`src/rtl/endecoder_pipe.sv`:
```
`default_nettype none
// ============================================================================
// Module   : endecoder_pipe
// Brief    : Multi-round key-driven encrypt/decrypt engine, one round per
//            clock, with valid/ready handshakes on input and output.
// Revision : 1.0 - initial release
// ============================================================================
module endecoder_pipe #(
    parameter int DATA_W = 4,
    parameter int ROUNDS = 2,
    parameter int ROT    = 1
) (
    input  logic              clk_i,
    input  logic              rst_i,
    input  logic              in_valid_i,
    output logic              in_ready_o,
    input  logic [DATA_W-1:0] code_i,
    input  logic [DATA_W-1:0] key_i,
    input  logic              mode_i,
    output logic              out_valid_o,
    input  logic              out_ready_i,
    output logic [DATA_W-1:0] code_o,
    output logic              mode_o,
    output logic              busy_o
);

    localparam int                 C_CNT_W = (ROUNDS > 1) ? $clog2(ROUNDS) : 1;
    localparam logic [C_CNT_W-1:0] C_LAST  = C_CNT_W'(ROUNDS - 1);

    typedef enum logic [1:0] {
        S_IDLE = 2'd0,
        S_RUN  = 2'd1,
        S_DONE = 2'd2
    } state_t;

    state_t              r_state_q, w_state_d;
    logic [DATA_W-1:0]   r_x_q, w_x_d;
    logic [DATA_W-1:0]   r_key_q, w_key_d;
    logic                r_mode_q, w_mode_d;
    logic [C_CNT_W-1:0]  r_cnt_q, w_cnt_d;
    logic [DATA_W-1:0]   r_code_q, w_code_d;
    logic                r_mode_out_q, w_mode_out_d;

    logic [31:0]         w_rk_amt;
    logic [DATA_W-1:0]   w_rk;
    logic [DATA_W-1:0]   w_enc;
    logic [DATA_W-1:0]   w_dec;
    logic [DATA_W-1:0]   w_round;
    logic                w_last;
    logic                w_in_ready;
    logic                w_accept;

    // Rotations via a doubled word; valid for amounts 0..DATA_W-1.
    function automatic logic [DATA_W-1:0] f_rotl(input logic [DATA_W-1:0] v,
                                                 input logic [31:0] amt);
        logic [2*DATA_W-1:0] t;
        t = {v, v} << amt;
        return t[2*DATA_W-1:DATA_W];
    endfunction

    function automatic logic [DATA_W-1:0] f_rotr(input logic [DATA_W-1:0] v,
                                                 input logic [31:0] amt);
        logic [2*DATA_W-1:0] t;
        t = {v, v} >> amt;
        return t[DATA_W-1:0];
    endfunction

    always_comb begin
        w_rk_amt = 32'(r_cnt_q) % 32'(DATA_W);
        w_rk     = f_rotl(r_key_q, w_rk_amt);
        w_enc    = f_rotl(r_x_q ^ w_rk, 32'(ROT)) + w_rk;
        w_dec    = f_rotr(r_x_q - w_rk, 32'(ROT)) ^ w_rk;
        w_round  = r_mode_q ? w_dec : w_enc;
        // Decrypt walks the round index downwards, so it finishes at zero.
        w_last   = r_mode_q ? (r_cnt_q == '0) : (r_cnt_q == C_LAST);
    end

    always_comb begin
        w_in_ready = 1'b0;
        case (r_state_q)
            S_IDLE:  w_in_ready = 1'b1;
            S_DONE:  w_in_ready = out_ready_i;
            default: w_in_ready = 1'b0;
        endcase
        w_accept = in_valid_i && w_in_ready;
    end

    always_comb begin
        w_state_d    = r_state_q;
        w_x_d        = r_x_q;
        w_key_d      = r_key_q;
        w_mode_d     = r_mode_q;
        w_cnt_d      = r_cnt_q;
        w_code_d     = r_code_q;
        w_mode_out_d = r_mode_out_q;

        case (r_state_q)
            S_IDLE: ;
            S_RUN: begin
                w_x_d = w_round;
                if (w_last) begin
                    w_state_d    = S_DONE;
                    w_code_d     = w_round;
                    w_mode_out_d = r_mode_q;
                end else begin
                    w_cnt_d = r_mode_q ? (r_cnt_q - C_CNT_W'(1)) : (r_cnt_q + C_CNT_W'(1));
                end
            end
            S_DONE: begin
                if (out_ready_i) begin
                    w_state_d = S_IDLE;
                end
            end
            default: w_state_d = S_IDLE;
        endcase

        // Acceptance is only possible in IDLE or DONE and overrides the retire path.
        if (w_accept) begin
            w_state_d = S_RUN;
            w_x_d     = code_i;
            w_key_d   = key_i;
            w_mode_d  = mode_i;
            w_cnt_d   = mode_i ? C_LAST : '0;
        end
    end

    always_ff @(posedge clk_i) begin
        if (rst_i) begin
            r_state_q    <= S_IDLE;
            r_x_q        <= '0;
            r_key_q      <= '0;
            r_mode_q     <= 1'b0;
            r_cnt_q      <= '0;
            r_code_q     <= '0;
            r_mode_out_q <= 1'b0;
        end else begin
            r_state_q    <= w_state_d;
            r_x_q        <= w_x_d;
            r_key_q      <= w_key_d;
            r_mode_q     <= w_mode_d;
            r_cnt_q      <= w_cnt_d;
            r_code_q     <= w_code_d;
            r_mode_out_q <= w_mode_out_d;
        end
    end

    assign in_ready_o  = w_in_ready;
    assign out_valid_o = (r_state_q == S_DONE);
    assign busy_o      = (r_state_q == S_RUN);
    assign code_o      = r_code_q;
    assign mode_o      = r_mode_out_q;

endmodule
`default_nettype wire

```
`config.mk`:
```
export PLATFORM = asap7
export DESIGN_NAME = endecoder_pipe
export DESIGN_NICKNAME = d
export VERILOG_FILES = /design/src/rtl/endecoder_pipe.sv
export SDC_FILE = /design/constraint.sdc
export NUM_CORES = 1
export LEC_CHECK = 0
export CORE_AREA = 1.2 1.2 7.9 8.1
export CORNER = WC
export CTS_CLUSTER_DIAMETER = 10
export CTS_CLUSTER_SIZE = 16
export DETAILED_ROUTE_END_ITERATION = 16
export DIE_AREA = 0 0 9.1 9.3
export DONT_BUFFER_PORTS = 1
export PLACE_DENSITY_LB_ADDON = 0.15
export SETUP_SLACK_MARGIN = 50.0
export SLEW_MARGIN = 20
export SYNTH_ARGS = -nofsm -noshare
export SYNTH_HDL_FRONTEND = slang
export SYNTH_SLANG_ARGS = --single-unit
export TNS_END_PERCENT = 100
```
`constraint.sdc`:
```
# times in ps, capacitances in fF
create_clock -name clk_i -period 930 [get_ports clk_i]
set_input_delay 93 -clock clk_i [delete_from_list [all_inputs] [get_ports clk_i]]
set_output_delay 93 -clock clk_i [all_outputs]
set_load 0.5 [all_outputs]
```
`asap7_excerpts/config.mk`:
```
# Excerpt of asap7/config.mk
# The design's config.mk overrides what is set with ?=.
export DONT_USE_CELLS          = *x1p*_ASAP7* *xp*_ASAP7*
export DONT_USE_CELLS          += SDF* ICG*
export IO_PLACER_H             ?= M4
export IO_PLACER_V             ?= M5
export PLACE_DENSITY ?= 0.60
export MIN_ROUTING_LAYER       ?= M2
export MIN_CLK_ROUTING_LAYER   ?= M4
export MAX_ROUTING_LAYER       ?= M7
```
`asap7_excerpts/tech.lef`:
```
# Excerpt of asap7/lef/asap7_tech_1x_201209.lef
LAYER M2
  TYPE ROUTING ;
  DIRECTION HORIZONTAL ;
  WIDTH 0.018 ;
  PITCH 0.045 0.036 ;
END M2
LAYER M3
  TYPE ROUTING ;
  DIRECTION VERTICAL ;
  PITCH 0.036 ;
  WIDTH 0.018 ;
END M3
LAYER M4
  TYPE ROUTING ;
  DIRECTION HORIZONTAL ;
  PITCH 0.048 ;
  WIDTH 0.024 ;
END M4
LAYER M5
  TYPE ROUTING ;
  DIRECTION VERTICAL ;
  PITCH 0.048 ;
  WIDTH 0.024 ;
END M5
LAYER M6
  TYPE ROUTING ;
  DIRECTION HORIZONTAL ;
  PITCH 0.064 ;
  WIDTH 0.032 ;
END M6
LAYER M7
  TYPE ROUTING ;
  DIRECTION VERTICAL ;
  PITCH 0.064 ;
  WIDTH 0.032 ;
  TYPE ROUTING ;
  DIRECTION VERTICAL ;
END M7
# Excerpt of asap7/lef/asap7sc7p5t_28_R_1x_220121a.lef
SITE asap7sc7p5t
  CLASS CORE ;
  SIZE 0.054 BY 0.270 ;
END asap7sc7p5t
```
`asap7_excerpts/setRC.tcl`:
```
# Excerpt of asap7/setRC.tcl
# kohm/um and fF/um, for estimates until the routed wires are extracted.
set_layer_rc -layer M2 -resistance 4.62311E-02 -capacitance 1.84542E-01
set_layer_rc -layer M3 -resistance 3.63251E-02 -capacitance 1.53955E-01
set_layer_rc -layer M4 -resistance 2.03083E-02 -capacitance 1.89434E-01
set_layer_rc -layer M5 -resistance 1.93005E-02 -capacitance 1.71593E-01
set_layer_rc -layer M6 -resistance 1.18619E-02 -capacitance 1.76146E-01
set_layer_rc -layer M7 -resistance 1.25311E-02 -capacitance 1.47030E-01
set_wire_rc -signal -resistance 3.23151E-02 -capacitance 1.73323E-01
set_wire_rc -clock -resistance 5.13971E-02 -capacitance 1.44549E-01
```
`asap7_excerpts/cells.lib`:
```
/* Excerpt of the cell library that the flow read, with its values unchanged. It holds, for a
   selection of cell families, the type with the most total area after synthesis of run 1. It also
   covers part of the worst setup path after synthesis of run 1. Delay tables are given for some
   arcs of that path. Where several tables fit an arc's edges, the slowest sets its delay; tables
   that set no delay on this path are left out. All files have the units and conditions of the
   first. Other cells, attributes and tables are omitted. */
/* asap7/lib/NLDM/asap7sc7p5t_OA_RVT_SS_nldm_211120.lib.gz */
library (asap7sc7p5t_OA_RVT_SS_nldm_211120) {
  delay_model : table_lookup;
  capacitive_load_unit (1,ff);
  leakage_power_unit : "1pW";
  time_unit : "1ps";
  voltage_unit : "1V";
  input_threshold_pct_fall : 50;
  input_threshold_pct_rise : 50;
  nom_temperature : 100;
  nom_voltage : 0.63;
  output_threshold_pct_fall : 50;
  output_threshold_pct_rise : 50;
  slew_lower_threshold_pct_fall : 10;
  slew_lower_threshold_pct_rise : 10;
  slew_upper_threshold_pct_fall : 90;
  slew_upper_threshold_pct_rise : 90;
  operating_conditions (PVT_0P63V_100C) {
    process : 1;
    temperature : 100;
    voltage : 0.63;
  }
  cell (OA211x2_ASAP7_75t_R) {
    area : 0.11664;
    leakage_power () {
      value : 2244.72;
    }
    pin (Y) {
      direction : output;
      function : "(A1 * B * C) + (A2 * B * C)";
      max_capacitance : 92.16;
    }
    pin (A1) {
      direction : input;
      capacitance : 0.452518;
    }
    pin (A2) {
      direction : input;
      capacitance : 0.481403;
    }
    pin (B) {
      direction : input;
      capacitance : 0.364942;
    }
    pin (C) {
      direction : input;
      capacitance : 0.375156;
    }
  }
}
/* asap7/lib/NLDM/asap7sc7p5t_SEQ_RVT_SS_nldm_220123.lib */
library (asap7sc7p5t_SEQ_RVT_SS_nldm_220123) {
  lu_table_template (delay_template_7x7) {
    variable_1 : input_net_transition;
    variable_2 : total_output_net_capacitance;
  }
  cell (DFFHQNx1_ASAP7_75t_R) {
    area : 0.2916;
    leakage_power () {
      value : 3148.24;
    }
    pin (QN) {
      direction : output;
      function : "IQN";
      max_capacitance : 46.08;
      timing () {
        related_pin : "CLK";
        timing_sense : non_unate;
        timing_type : rising_edge;
        cell_fall (delay_template_7x7) {
          index_1 ("5, 10, 20, 40, 80, 160, 320");
          index_2 ("0.72, 1.44, 2.88, 5.76, 11.52, 23.04, 46.08");
          values ( \
            "68.9433, 77.2515, 90.3294, 109.369, 140.568, 197.644, 309.42", \
            "70.7562, 79.0601, 92.1511, 111.196, 142.39, 199.458, 311.233", \
            "74.375, 82.6789, 95.7604, 114.813, 145.952, 203.077, 314.854", \
            "81.2066, 89.5065, 102.591, 121.647, 152.842, 209.916, 321.694", \
            "91.8459, 100.137, 113.216, 132.27, 163.476, 220.554, 332.333", \
            "106.723, 115.02, 128.135, 147.19, 178.431, 235.508, 347.295", \
            "127.73, 135.986, 149.019, 168.13, 199.333, 256.593, 368.331" \
          );
        }
      }
    }
    pin (CLK) {
      direction : input;
      capacitance : 0.446638;
    }
    pin (D) {
      direction : input;
      capacitance : 0.524726;
    }
    ff (IQN,IQNN) {
      clocked_on : "CLK";
      next_state : "!D";
    }
  }
}
/* asap7/lib/NLDM/asap7sc7p5t_SIMPLE_RVT_SS_nldm_211120.lib.gz */
library (asap7sc7p5t_SIMPLE_RVT_SS_nldm_211120) {
  lu_table_template (delay_template_7x7_x1) {
    variable_1 : input_net_transition;
    variable_2 : total_output_net_capacitance;
  }
  cell (XNOR2x1_ASAP7_75t_R) {
    area : 0.17496;
    pin (Y) {
      direction : output;
      function : "(A * B) + (!A * !B)";
      max_capacitance : 46.08;
      timing () {
        related_pin : "B";
        timing_sense : positive_unate;
        timing_type : combinational;
        when : "A";
        cell_fall (delay_template_7x7_x1) {
          index_1 ("5, 10, 20, 40, 80, 160, 320");
          index_2 ("0.72, 1.44, 2.88, 5.76, 11.52, 23.04, 46.08");
          values ( \
            "25.6039, 29.362, 36.19, 49.0991, 74.3817, 124.665, 224.967", \
            "27.3878, 31.1442, 37.9753, 50.8912, 76.1855, 126.468, 226.774", \
            "31.0089, 34.7693, 41.5887, 54.5123, 79.8157, 130.099, 230.442", \
            "37.6758, 41.4012, 48.2223, 61.1759, 86.5101, 136.838, 237.168", \
            "47.159, 50.9787, 57.9874, 70.9443, 96.3094, 146.604, 246.973", \
            "59.9418, 64.0794, 71.2267, 84.2843, 109.679, 159.972, 260.304", \
            "75.9462, 80.4552, 88.0452, 101.299, 126.526, 176.738, 277.185" \
          );
        }
      }
    }
    pin (A) {
      direction : input;
      capacitance : 1.3931;
    }
    pin (B) {
      direction : input;
      capacitance : 1.40192;
    }
  }
  cell (XNOR2x2_ASAP7_75t_R) {
    area : 0.16038;
    leakage_power () {
      value : 3279.96;
    }
    pin (Y) {
      direction : output;
      function : "(A * B) + (!A * !B)";
      max_capacitance : 92.16;
    }
    pin (A) {
      direction : input;
      capacitance : 0.902191;
    }
    pin (B) {
      direction : input;
      capacitance : 0.858791;
    }
  }
}
```
* Word-level counts from Yosys, hierarchy flattened *
Cells that the tools add are included.

storage, ports and cells
  output and inout port bits = 8
  logic and storage cells = 47
  bits of input ports = 13
  flip-flop bits (word level) = 17

operators by class
  reduce and logical (&&, ||, !) cells = 8
  shift-type cells = 1
  $add $sub $neg = 4
  bitwise gates (word level) = 4
  mux-type cells = 14
  equality and inequality tests = 8

operators with widths
  operator                                                                number
  4-bit 2-to-1 mux                                                        3
  8-bit by 1-bit << shifter with 8-bit output                             1
  4-bit bitwise XOR                                                       2
  1-bit 2-to-1 mux                                                        7
  2-bit by 1-bit != test with 1-bit output (second input constant)        3
  3-bit by 1-bit != test with 1-bit output (second input constant)        2
  2-bit case mux with 3 select lines                                      1
  3-bit AND reduction                                                     2
  4-bit adder                                                             1
  2-bit 2-to-1 mux                                                        2
  2-bit AND reduction                                                     2
  4-bit subtractor                                                        1
  2-bit by 1-bit equality test with 1-bit output (second input constant)  1
  2-bit equality test (second input constant)                             1
  2-bit logical NOT                                                       1
  2-bit != test (second input constant)                                   1
  1-bit NOT                                                               2
  1-bit case mux with 2 select lines                                      1
  2-bit nonzero test                                                      1
  2-bit OR reduction                                                      1
  1-bit adder (second input constant)                                     1
  1-bit logical AND                                                       1
  1-bit subtractor (second input constant)                                1

* Longest topological paths before layout *
Gate-level depths: netlist of run 1.

  word-level depth = 6
  depth in mapped cells = 11
  depth with buffers taken out = 10

* Worst setup path after synthesis of run 1 *
OpenSTA, ideal clock, no wires.

  kind = register to register
  start = reg r_cnt_q
  end = reg r_code_q[2], in the netlist code_o[2]
  stages on the path, launching flop included = 11
  path buffers = 2
  library setup time = 7.9 ps
  slack = 389.9 ps
  arrival time = 532.2 ps
  period minus slack after synthesis = 540.1 ps
  cells stage by stage = DFFHQNx1 BUFx3 OAI21x1 XNOR2x2 FAx1 XNOR2x2 AND2x2 AO21x2 XNOR2x1 OA211x2 BUFx6f

on the way
  cells in the longest elaborated chain, start to end = 4
  elaborated cells between the ends (all ways) = 9
  classes of those cells = add/sub: 2; shift: 1; mux: 2; bitwise: 3; reduce/logical: 1

RTL lines
  what                                                   line    RTL
  start: declaration                                     40      logic [C_CNT_W-1:0] r_cnt_q, w_cnt_d;
  start signal: assignment                               141     r_cnt_q <= w_cnt_d;
  8-bit by 1-bit << shifter with 8-bit output            57      t = {v, v} << amt;
  4-bit bitwise XOR or 4-bit subtractor (tied branches)  71, 72
  4-bit adder or 4-bit bitwise XOR (tied branches)       71, 72
  4-bit 2-to-1 mux                                       73      w_round = r_mode_q ? w_dec : w_enc;
  end signal: assignment                                 142     r_code_q <= w_code_d;
  end: declaration                                       41      logic [DATA_W-1:0] r_code_q, w_code_d;

Parallel ways exist; a longest one is shown, timed or not.
A chain may end at the register's enable or synchronous reset.

* Final worst setup path of run 1 *
Ends and elaborated chain as after synthesis.

* The excerpt's cells in the synthesized netlist of run 1 *
instances and area
  cell type         number  area (um^2)
  DFFHQNx1          17      4.957
  OA211x2           10      1.166
  XNOR2x2           7       1.123
  XNOR2x1           4       0.700
  other types (28)  120     11.533
  total             158     19.479

* Worst setup path after synthesis of run 1, arc by arc *
OpenSTA, ideal clock, no wires.

start of the path
  kind = register to register
  clock arrival at the launching flip-flop = 0.0 ps

arc by arc
  cell type  pins       transitions   input slew (ps)  output load (fF)  arc delay (ps)
  DFFHQNx1   CLK to QN  rise to fall  0.0              3.56              93.0
  BUFx3      A to Y     fall to fall  61.2             6.61              53.5
  OAI21x1    A1 to Y    fall to rise  30.4             2.16              32.1
  XNOR2x2    B to Y     rise to fall  45.1             3.02              68.4
  FAx1       A to CON   fall to rise  26.8             0.90              37.9
  XNOR2x2    A to Y     rise to fall  60.2             0.49              62.9
  AND2x2     B to Y     fall to fall  14.3             0.53              28.7
  AO21x2     B to Y     fall to fall  11.4             2.83              45.2
  XNOR2x1    B to Y     fall to fall  25.2             0.48              31.5
  OA211x2    A2 to Y    fall to fall  23.3             1.12              52.1
  BUFx6f     A to Y     fall to fall  22.9             0.52              27.0

at the end point
  arrival time = 532.2 ps
  data required time = 922.1 ps
  slack = 389.9 ps

==> impl_metrics.toml, run 1 <==
[critical_path]
regToRegSetupSlack_ps = 358
worstSetupStartpointType = "register"
r2r_end = "code_o[2]"
cp-end-kind = "register"
cp_slowest_stage_delay_ps = 155
crit_chain = "NAND2x1, OAI21x1, XNOR2x2, FAx1, XNOR2x2, AND2x2, AO21x2, XNOR2x1, OA211x2"
path_buf_inv = 0
path_class = "reg -> reg"
ff2ff_path_depth = 9
r2r_start = "r_cnt_q"
critical-path-slowest-cell = "DFFHQNx1"
arrival_ps = 641
worstPathRequired_ps = 999
cpLargestDelayFamily = "XOR/XNOR gates"
crit_top_cell = "XNOR2x2"
crit_fanout = 14

[drt]
drc = 0
drt-initial-drc-count = 50
drt_pass1_iterations = 4
wl_m2_um = 140
wl_per_cell_um = 1.81
wl_m4_um = 29
drt_wl_total_um = 355
dr_total_vias = 1265
ant_nets = 0
wl_m3_um = 165
avgViaCountPerCell = 6.45

[power_and_ir_drop]
ir_worst_vdd_mv = 0.491
power_density_nw_per_um2 = 3390
leakagePower_nw = 212

[sta]
fmax_mhz = 1750
slew_viol_final = 0
setup_violations = 0
hold_viol = 0
setup_tns_ps = 0
period_needed_ps = 572
fin_crit_sh_pct = 61.5
skew_ps = 7.80
slew-limit-headroom_pct = 47.0
post-route-worst-setup-slack_ps = 358
rsz0062_at_grt = "no"
tightest_slew_ps = 170

[logic_synthesis]
synth.avg_cell_area_um2 = 0.123
ys_warn_count = 1
synth_cell_types = 32
synth_comb_area_leader = "compound AO/OA/AOI/OAI gates"
ys_async_sr_fraction_pct = 0
synth_top_area_share_pct = 25.4
synth_compound_area_share_pct = 24.8
ys_seq_area_share_pct = 25.4
yosysMostFrequentCell = "DFFHQNx1"
synth_top_cell_by_area = "DFFHQNx1"
synth_simple_gate_area_share_pct = 19.5
yosys-top-cells-count = "DFFHQNx1, INVx1, BUFx2, NOR2x1, OA211x2"
yosys.area_share.adder_pct = 3.44
synth_ff_type = "DFFHQNx1"
syn_area_um2 = 19.5
syn_nets = 173
ys_ff_latch = 17
synth.area.top_cells = "DFFHQNx1, OA211x2, XNOR2x2"
synth_cells = 158
synth-xor-area-share_pct = 14.4

[clocking]
numCtsBuffers = 3
clock_sinks = 17
cts_htree_levels = 1
clock_path_buffers = 2
cts-root-buf = "BUFx2"
clkSlewWorstSetupHoldPaths_ps = 52
tritoncts = "built"
postCtsSetupBuffers = 0
clkLatencyLatePin_ps = 69

[floorplanning]
rows = 25
core_area_um2 = 44.8
die-area_um2 = 84.6
initial_core_util_pct = 43.4
die_h_um = 9.30
die_w_um = 9.10
num_io_pins = 21

[layout]
drive_above_1_share_pct = 36.3
final-seq-area_um2 = 4.96
multiInputGateArea_um2 = 12.1
diodes = 0
syn2layout_area_growth_pct = 2.10
fillCellCount = 258
final_nets = 162

[hold_path]
min_from = "rst_i"
min_path_cells = 1
hold_class = "in -> reg"
holdPathEnd = "r_mode_q"

[placed_design]
io_buffer_count = 0
gp_congestion = 0.470
place_ws_ps = 361
dp_hpwl_um = 282

[global_route]
grtUsageTotal_pct = 5.42
grt_start_max_net_pins = 15
grt_pass1_vias = 1166
grt_overflow = 0
grt_pass1_wl_um = 570

[flow_run]
maxCapViolCount = 0

[run_status]
status = "complete, no violations"
[layer usage]
| layer | GRT usage [%] | share of wire (%) | up-vias |
|---|---|---|---|
| M7 | 0 | 0 | - |
| M6 | 0 | 0 | 0 |
| M5 | 2.58 | 5.6 | 0 |
| M4 | 2.00 | 8.2 | 20 |
| M3 | 9.96 | 46 | 77 |
| M2 | 12.0 | 39 | 683 |
| M1 | - | - | 485 |
[per-stage QoR]
stage	utilization (%)	hold slack, ps	total power (W)	cells	cell area [um2]
6_report	44.4	5.23	0.0000674	196	19.9
5_1_grt	44.4	1.10	0.0000699	196	19.9
4_1_cts	44.2	1.34	0.0000676	195	19.8
3_5_place_dp	43.3	86.0	0.0000563	191	19.4
3_3_place_gp	43.3	85.8	0.0000563	191	19.4
2_1_floorplan	-	111	0.0000556	158	19.5
[final cells by class]
cell class | instances | area share [%]
sequential | 17 | 24.9
multi-input combinational | 106 | 60.9
tap | 50 | 7.33
inverter | 18 | 4.40
clock buffer | 4 | 2.13
timing repair buffer | 1 | 0.367
[power by group]
| part | total, W | switching, W | internal [W] |
|---|---|---|---|
| clock | 0.0000118 | 0.00000563 | 0.00000611 |
| sequential | 0.0000224 | 0.00000250 | 0.0000198 |
| combinational | 0.0000333 | 0.0000151 | 0.0000181 |
[state kept, by name, summed over array words and instances, names as in the netlist]
register	flops
mode_o	1
r_cnt_q	1
r_key_q	4
r_state_q	2
code_o	4
r_mode_q	1
r_x_q	4
[layout by cell type, fill, tap and decap left out, types with 4 or more instances in the layout]
| cell | instances |
|---|---|
| AND2x2 | 7 |
| AND3x1 | 7 |
| AO21x1 | 9 |
| AO221x1 | 5 |
| BUFx2 | 4 |
| DFFHQNx1 | 17 |
| INVx1 | 16 |
| NAND2x1 | 9 |
| NOR2x1 | 12 |
| OA211x2 | 10 |
| OA21x2 | 9 |
| OR2x2 | 4 |
| XNOR2x1 | 4 |
| XNOR2x2 | 7 |
| XOR2x2 | 4 |
[worst reg2reg max path, delay by kind of cell (launching register included)]
kind / cells / stage delay, ps
flip-flops: 1 / 155
AND/OR/NAND/NOR: 2 / 75
adder cells (fa/ha/maj): 1 / 39
AO/OA/AOI/OAI: 3 / 130
XOR/XNOR: 3 / 175
[worst max-delay path by stage]
stage | startpoint | to | slack (ps) | depth (start not counted)
finish | r_cnt_q | code_o[2] | 358 | 9
global route | r_cnt_q | r_x_q[0] | 333 | 9
CTS | r_cnt_q | code_o[2] | 356 | 9
detailed placement | r_cnt_q | code_o[2] | 361 | 9
global placement | r_cnt_q | code_o[2] | 362 | 9
floorplan | r_cnt_q | code_o[2] | 390 | 10
[cell families after synthesis]
family | after synthesis
AO/OA/AOI/OAI | 42
XOR/XNOR | 17
adder cells (fa/ha/maj) | 4
buffers and inverters | 35
flip-flops | 17
AND/OR/NAND/NOR | 43
[what timing repair did]
item                                   4_1_cts  5_1_grt
endpoints found under the hold margin        0        1
resized for setup                            0        0
hold buffers                                 0        1
setup endpoints to repair                    0        0
Power figures use the tool's default switching activity.
==> inputs of run 2 (changes only) <==
==> constraint.sdc (replaced) <==
# times in ps, capacitances in fF
create_clock -name clk_i -period 515 [get_ports clk_i]
set_input_delay 51.5 -clock clk_i [delete_from_list [all_inputs] [get_ports clk_i]]
set_output_delay 51.5 -clock clk_i [all_outputs]
set_load 0.5 [all_outputs]
==> run 2 against run 1 <==
  * First-iteration DRC count shrank 48%
  * Combinational power is 100% higher
  * Design area is 9.9% higher
  * Sequential power rose by 74%
  * Flip-flop and latch count is the same
  * Core utilization grew 4.4 points
  * Sequential share of layout area down 2.2 points
  * Clock skew down 0.41 ps
  * Routed wire length increased by 3.4%
  * Clock power grew 80%
  * Critical path type unchanged
  * Largest power group unchanged
  * Highest routed layer unchanged
==> impl_metrics.toml, run 2 (synthesized netlist as in run 1, its figures left out) <==
[floorplanning]
core_area_um2 = 44.8
die-area_um2 = 84.6
die_w_um = 9.10
initial_core_util_pct = 43.4
num_io_pins = 21
rows = 25
die_h_um = 9.30

[drt]
drc = 0
drt-initial-drc-count = 26
ant_nets = 0
wl_per_cell_um = 1.66
drt_wl_total_um = 367
avgViaCountPerCell = 6.03
drt_pass1_iterations = 3
dr_total_vias = 1332

[global_route]
grtUsageTotal_pct = 5.61
grt_start_max_net_pins = 15
grt_overflow = 0
grt_pass1_vias = 1303
grt_pass1_wl_um = 607

[critical_path]
path_class = "reg -> reg"
worstPathRequired_ps = 583
cp-end-kind = "register"
arrival_ps = 567
worstSetupStartpointType = "register"
crit_fanout = 3

[clocking]
cts-root-buf = "BUFx2"
clock_path_buffers = 2
numCtsBuffers = 3
clkLatencyLatePin_ps = 68
cts_htree_levels = 1
clkSlewWorstSetupHoldPaths_ps = 52
clock_sinks = 17
tritoncts = "built"

[sta]
skew_ps = 7.39
tightest_slew_ps = 134
fin_crit_sh_pct = 96.7
rsz0062_at_grt = "yes"
post-route-worst-setup-slack_ps = 16.9
slew_viol_final = 0
setup_violations = 0
hold_viol = 0
fmax_mhz = 2010
slew-limit-headroom_pct = 58.0
period_needed_ps = 498

[power_and_ir_drop]
leakagePower_nw = 250
finalPower_w = 0.000128
power_density_nw_per_um2 = 5840
ir_worst_vdd_mv = 1.11

[placed_design]
place_ws_ps = 1.06
gp_congestion = 0.470
dp_hpwl_um = 289
io_buffer_count = 0

[layout]
syn2layout_area_growth_pct = 12.2
final_cell_mix = "BUFx2, DFFHQNx1, INVx1"
final_nets = 187
final_common_cell = "BUFx2"
drive_above_1_share_pct = 46.8
diodes = 0

[flow_run]
maxCapViolCount = 0

[run_status]
status = "complete, no violations"

[hold_path]
hold_class = "in -> reg"
==> run 2: cell types whose count changed in the layout (fill, tap and decap cells not counted), sizes merged <==
| cell | change |
|---|---|
| BUF | +25 |
==> run 2: path summary, 6_finish.rpt <==
kind / start / endpoint / slack, ps / depth (start not counted)
setup reg to reg: r_cnt_q / code_o[2] / 17 / 10
hold reg to reg: code_o[3] / code_o[3] / 116 / 3
hold / removal: rst_i / r_state_q[1] / 13 / 3
setup / recovery: r_cnt_q / code_o[2] / 17 / 10
==> run 2: final cells by class <==
type                       count  area (um2)
timing repair buffer          26        1.94
fill                         231        23.0
tap                           50        1.46
multi-input combinational    106        12.2
sequential                    17        4.96
inverter                      18       0.919
clock buffer                   4       0.423
==> run 2: per-stage QoR <==
step | cells | util (%) | setup TNS, ps | hold WS, ps | area (um2)
2_1_floorplan | 158 | - | -12.7 | 69.4 | 19.6
3_3_place_gp | 201 | 45.0 | 0 | 44.3 | 20.2
3_5_place_dp | 201 | 45.0 | 0 | 44.2 | 20.2
4_1_cts | 219 | 48.3 | 0 | 2.94 | 21.6
5_1_grt | 221 | 48.7 | 0 | 9.07 | 21.9
6_report | 221 | 48.7 | 0 | 13.3 | 21.9
==> run 2: what timing repair did <==
action	in CTS	in global routing
setup buffers	4	1
hold buffers	10	1
endpoints found under the hold margin	5	1
setup endpoints to repair	8	8
resized for setup	0	1
pin swaps	5	3
==> run 2: routing by layer <==
metal	vias up	part of all wire [%]	wire [um]	global-route usage (%)
M7	-	0	0	0
M6	0	0	0	0
M5	0	4.4	16	1.74
M4	15	7.1	26	2.20
M3	59	49	178	11.0
M2	724	40	146	12.3
M1	534	-	-	-
==> run 2: critical path: stages, from the launching register on <==
cell and delay [ps]:
DFFHQNx1 94, BUFx3 37, BUFx2 31, NOR2x1 16, AO32x1 59, FAx1 43
XNOR2x2 63, AND2x2 29, AO21x2 47, XNOR2x1 33, OA211x2 48
==> run 2: report_power, final <==
group / total (W) / internal [W] / switching (W) / leakage [nW]
clock network: 0.0000212 / 0.0000110 / 0.0000101 / 7.07
registers: 0.0000389 / 0.0000358 / 0.00000309 / 46.2
logic: 0.0000675 / 0.0000373 / 0.0000300 / 197
total: 0.000128 / 0.0000841 / 0.0000432 / 250
==> inputs of run 3 (changes only) <==
--- a/config.mk
+++ b/config.mk
@@ -5,12 +5,12 @@
 export SDC_FILE = /design/constraint.sdc
 export NUM_CORES = 1
 export LEC_CHECK = 0
-export CORE_AREA = 1.2 1.2 7.9 8.1
+export CORE_AREA = 1.2 1.2 7.3 7.5
 export CORNER = WC
 export CTS_CLUSTER_DIAMETER = 10
 export CTS_CLUSTER_SIZE = 16
 export DETAILED_ROUTE_END_ITERATION = 16
-export DIE_AREA = 0 0 9.1 9.3
+export DIE_AREA = 0 0 8.5 8.7
 export DONT_BUFFER_PORTS = 1
 export PLACE_DENSITY_LB_ADDON = 0.15
 export SETUP_SLACK_MARGIN = 50.0
==> run 3 against run 2 <==
  * Hold slack better by 3.8 ps
  * Die area down 13%
  * Clock power down 26%
  * Global-route usage grew 0.63 points
  * Flip-flop and latch count is the same
  * Largest power group unchanged
  * Critical path type unchanged
  * Final cell count shrank 5.4%
==> impl_metrics.toml, run 3 (synthesized netlist as in run 1, its figures left out) <==
[run_status]
status = "complete, no violations"

[sta]
whs_ps = 17.1
fmax_mhz = 2000
slew_viol_final = 0
slew-limit-headroom_pct = 57.5
hold_viol = 0
setup_tns_ps = 0
period_needed_ps = 500
setup_violations = 0
tightest_slew_ps = 136
rsz0062_at_grt = "yes"
skew_ps = 5.41
fin_crit_sh_pct = 97.1

[global_route]
grt_start_max_net_pins = 15
grt_pass1_wl_um = 576
grt_overflow = 0
grt_pass1_vias = 1212
grtUsageTotal_pct = 6.23

[drt]
ant_nets = 0
drc = 0
drt_pass1_iterations = 3
wl_m2_um = 133
wl_per_cell_um = 1.69
routed.top_layer = "M5"
drt-initial-drc-count = 29
avgViaCountPerCell = 6.12
dr_total_vias = 1280
wl_m3_um = 165
wl_m4_um = 39
drt_wl_total_um = 354

[critical_path]
worstPathRequired_ps = 580
crit_fanout = 7
cp-end-kind = "register"
crit_top_cell = "XNOR2x2"
critical-path-slowest-cell = "DFFHQNx1"
path_class = "reg -> reg"
regToRegSetupSlack_ps = 15
ff2ff_path_depth = 9
crit_chain = "BUFx6f, OAI21x1, XNOR2x2, FAx1, XNOR2x2, AND2x2, AO21x2, XNOR2x1, OA211x2"
arrival_ps = 565
cp_slowest_stage_delay_ps = 111
worstSetupStartpointType = "register"

[layout]
final_common_cell = "BUFx2"
post-route-util_pct = 58.7
drive_above_1_share_pct = 44.2
final_nets = 181
syn2layout_area_growth_pct = 8.31
final_cell_mix = "BUFx2, DFFHQNx1, INVx1"
diodes = 0

[hold_path]
hold_class = "in -> reg"
min_path_cells = 3

[placed_design]
dp_hpwl_um = 272
io_buffer_count = 0
gp_congestion = 0.483

[clocking]
cts_htree_levels = 1
tritoncts = "built"
clock_sinks = 17
clkLatencyLatePin_ps = 66
clkSlewWorstSetupHoldPaths_ps = 47
numCtsBuffers = 3
clock_path_buffers = 2
ctsResizeCount = 0
cts-root-buf = "BUFx2"

[floorplanning]
num_io_pins = 21
initial_core_util_pct = 54.2
rows = 22
die_w_um = 8.50
die_h_um = 8.70
die-area_um2 = 74.0
core_area_um2 = 35.9

[power_and_ir_drop]
ir_worst_vdd_mv = 1.65
power_switching_w = 0.0000425
comb_power_share_pct = 54.7
power.share.clock_pct = 13.0
leakagePower_nw = 239
p_int_w = 0.0000785
p_seq_share_pct = 32.3
power_density_nw_per_um2 = 5740
switching_share_pct = 35.0
finalPower_w = 0.000121

[flow_run]
maxCapViolCount = 0
run 3: changes by cell type in the layout (fill, tap and decap cells not counted), sizes merged:
| cell | delta |
|---|---|
| BUF | -6 |
run 3: cell type report:
type	count	area, um2
Fill cell	196	14.8
Sequential cell	17	4.96
Multi-Input combinational cell	106	12.1
Tap cell	44	1.28
Timing Repair Buffer	20	1.55
Inverter	18	0.919
Clock buffer	4	0.292
run 3: critical path: cells and delay by family, from the launching register on:
kind            cells  cell delay [ps]
compound gates      3              119
xor+xnor            3              159
fa+ha+maj           1               35
buf+inv             1               45
flops               1              111
simple gates        1               29
run 3: routing by layer:
| metal | vias up | global-route usage, % |
|---|---|---|
| M7 | - | 0 |
| M6 | 0 | 0 |
| M5 | 0 | 2.34 |
| M4 | 13 | 2.26 |
| M3 | 72 | 12.0 |
| M2 | 672 | 13.8 |
| M1 | 523 | - |
run 3: power groups by stage:
stage                     Sequential [W]  Combinational, W  Clock [W]
after CTS                      0.0000391         0.0000663  0.0000160
after global placement         0.0000403         0.0000633          0
after detailed placement       0.0000404         0.0000630          0
after floorplan                0.0000394         0.0000614          0
final                          0.0000391         0.0000663  0.0000157
after global routing           0.0000394         0.0000697  0.0000167
run 3: metrics by stage:
stage,instances,worst slack [ps],area [um2]
4_1_cts,208,16.7,21.0
2_1_floorplan,158,-12.7,19.6
3_3_place_gp,192,17.1,19.8
3_5_place_dp,192,11.6,19.8
5_1_grt,209,1.49,21.1
6_report,209,14.8,21.1
run 3: what timing repair did:
item / 4_1_cts / 5_1_grt
hold buffers: 8 / 1
hold endpoints to repair: 5 / 1
setup endpoints to repair: 8 / 8
pin swaps: 3 / 0
setup buffers: 4 / 0
run 3: final timing paths:
kind              startpoint      endpoint
setup reg to reg     r_cnt_q     code_o[2]
setup / recovery     r_cnt_q     code_o[2]
hold reg to reg    code_o[3]     code_o[3]
hold / removal         rst_i  r_state_q[1]
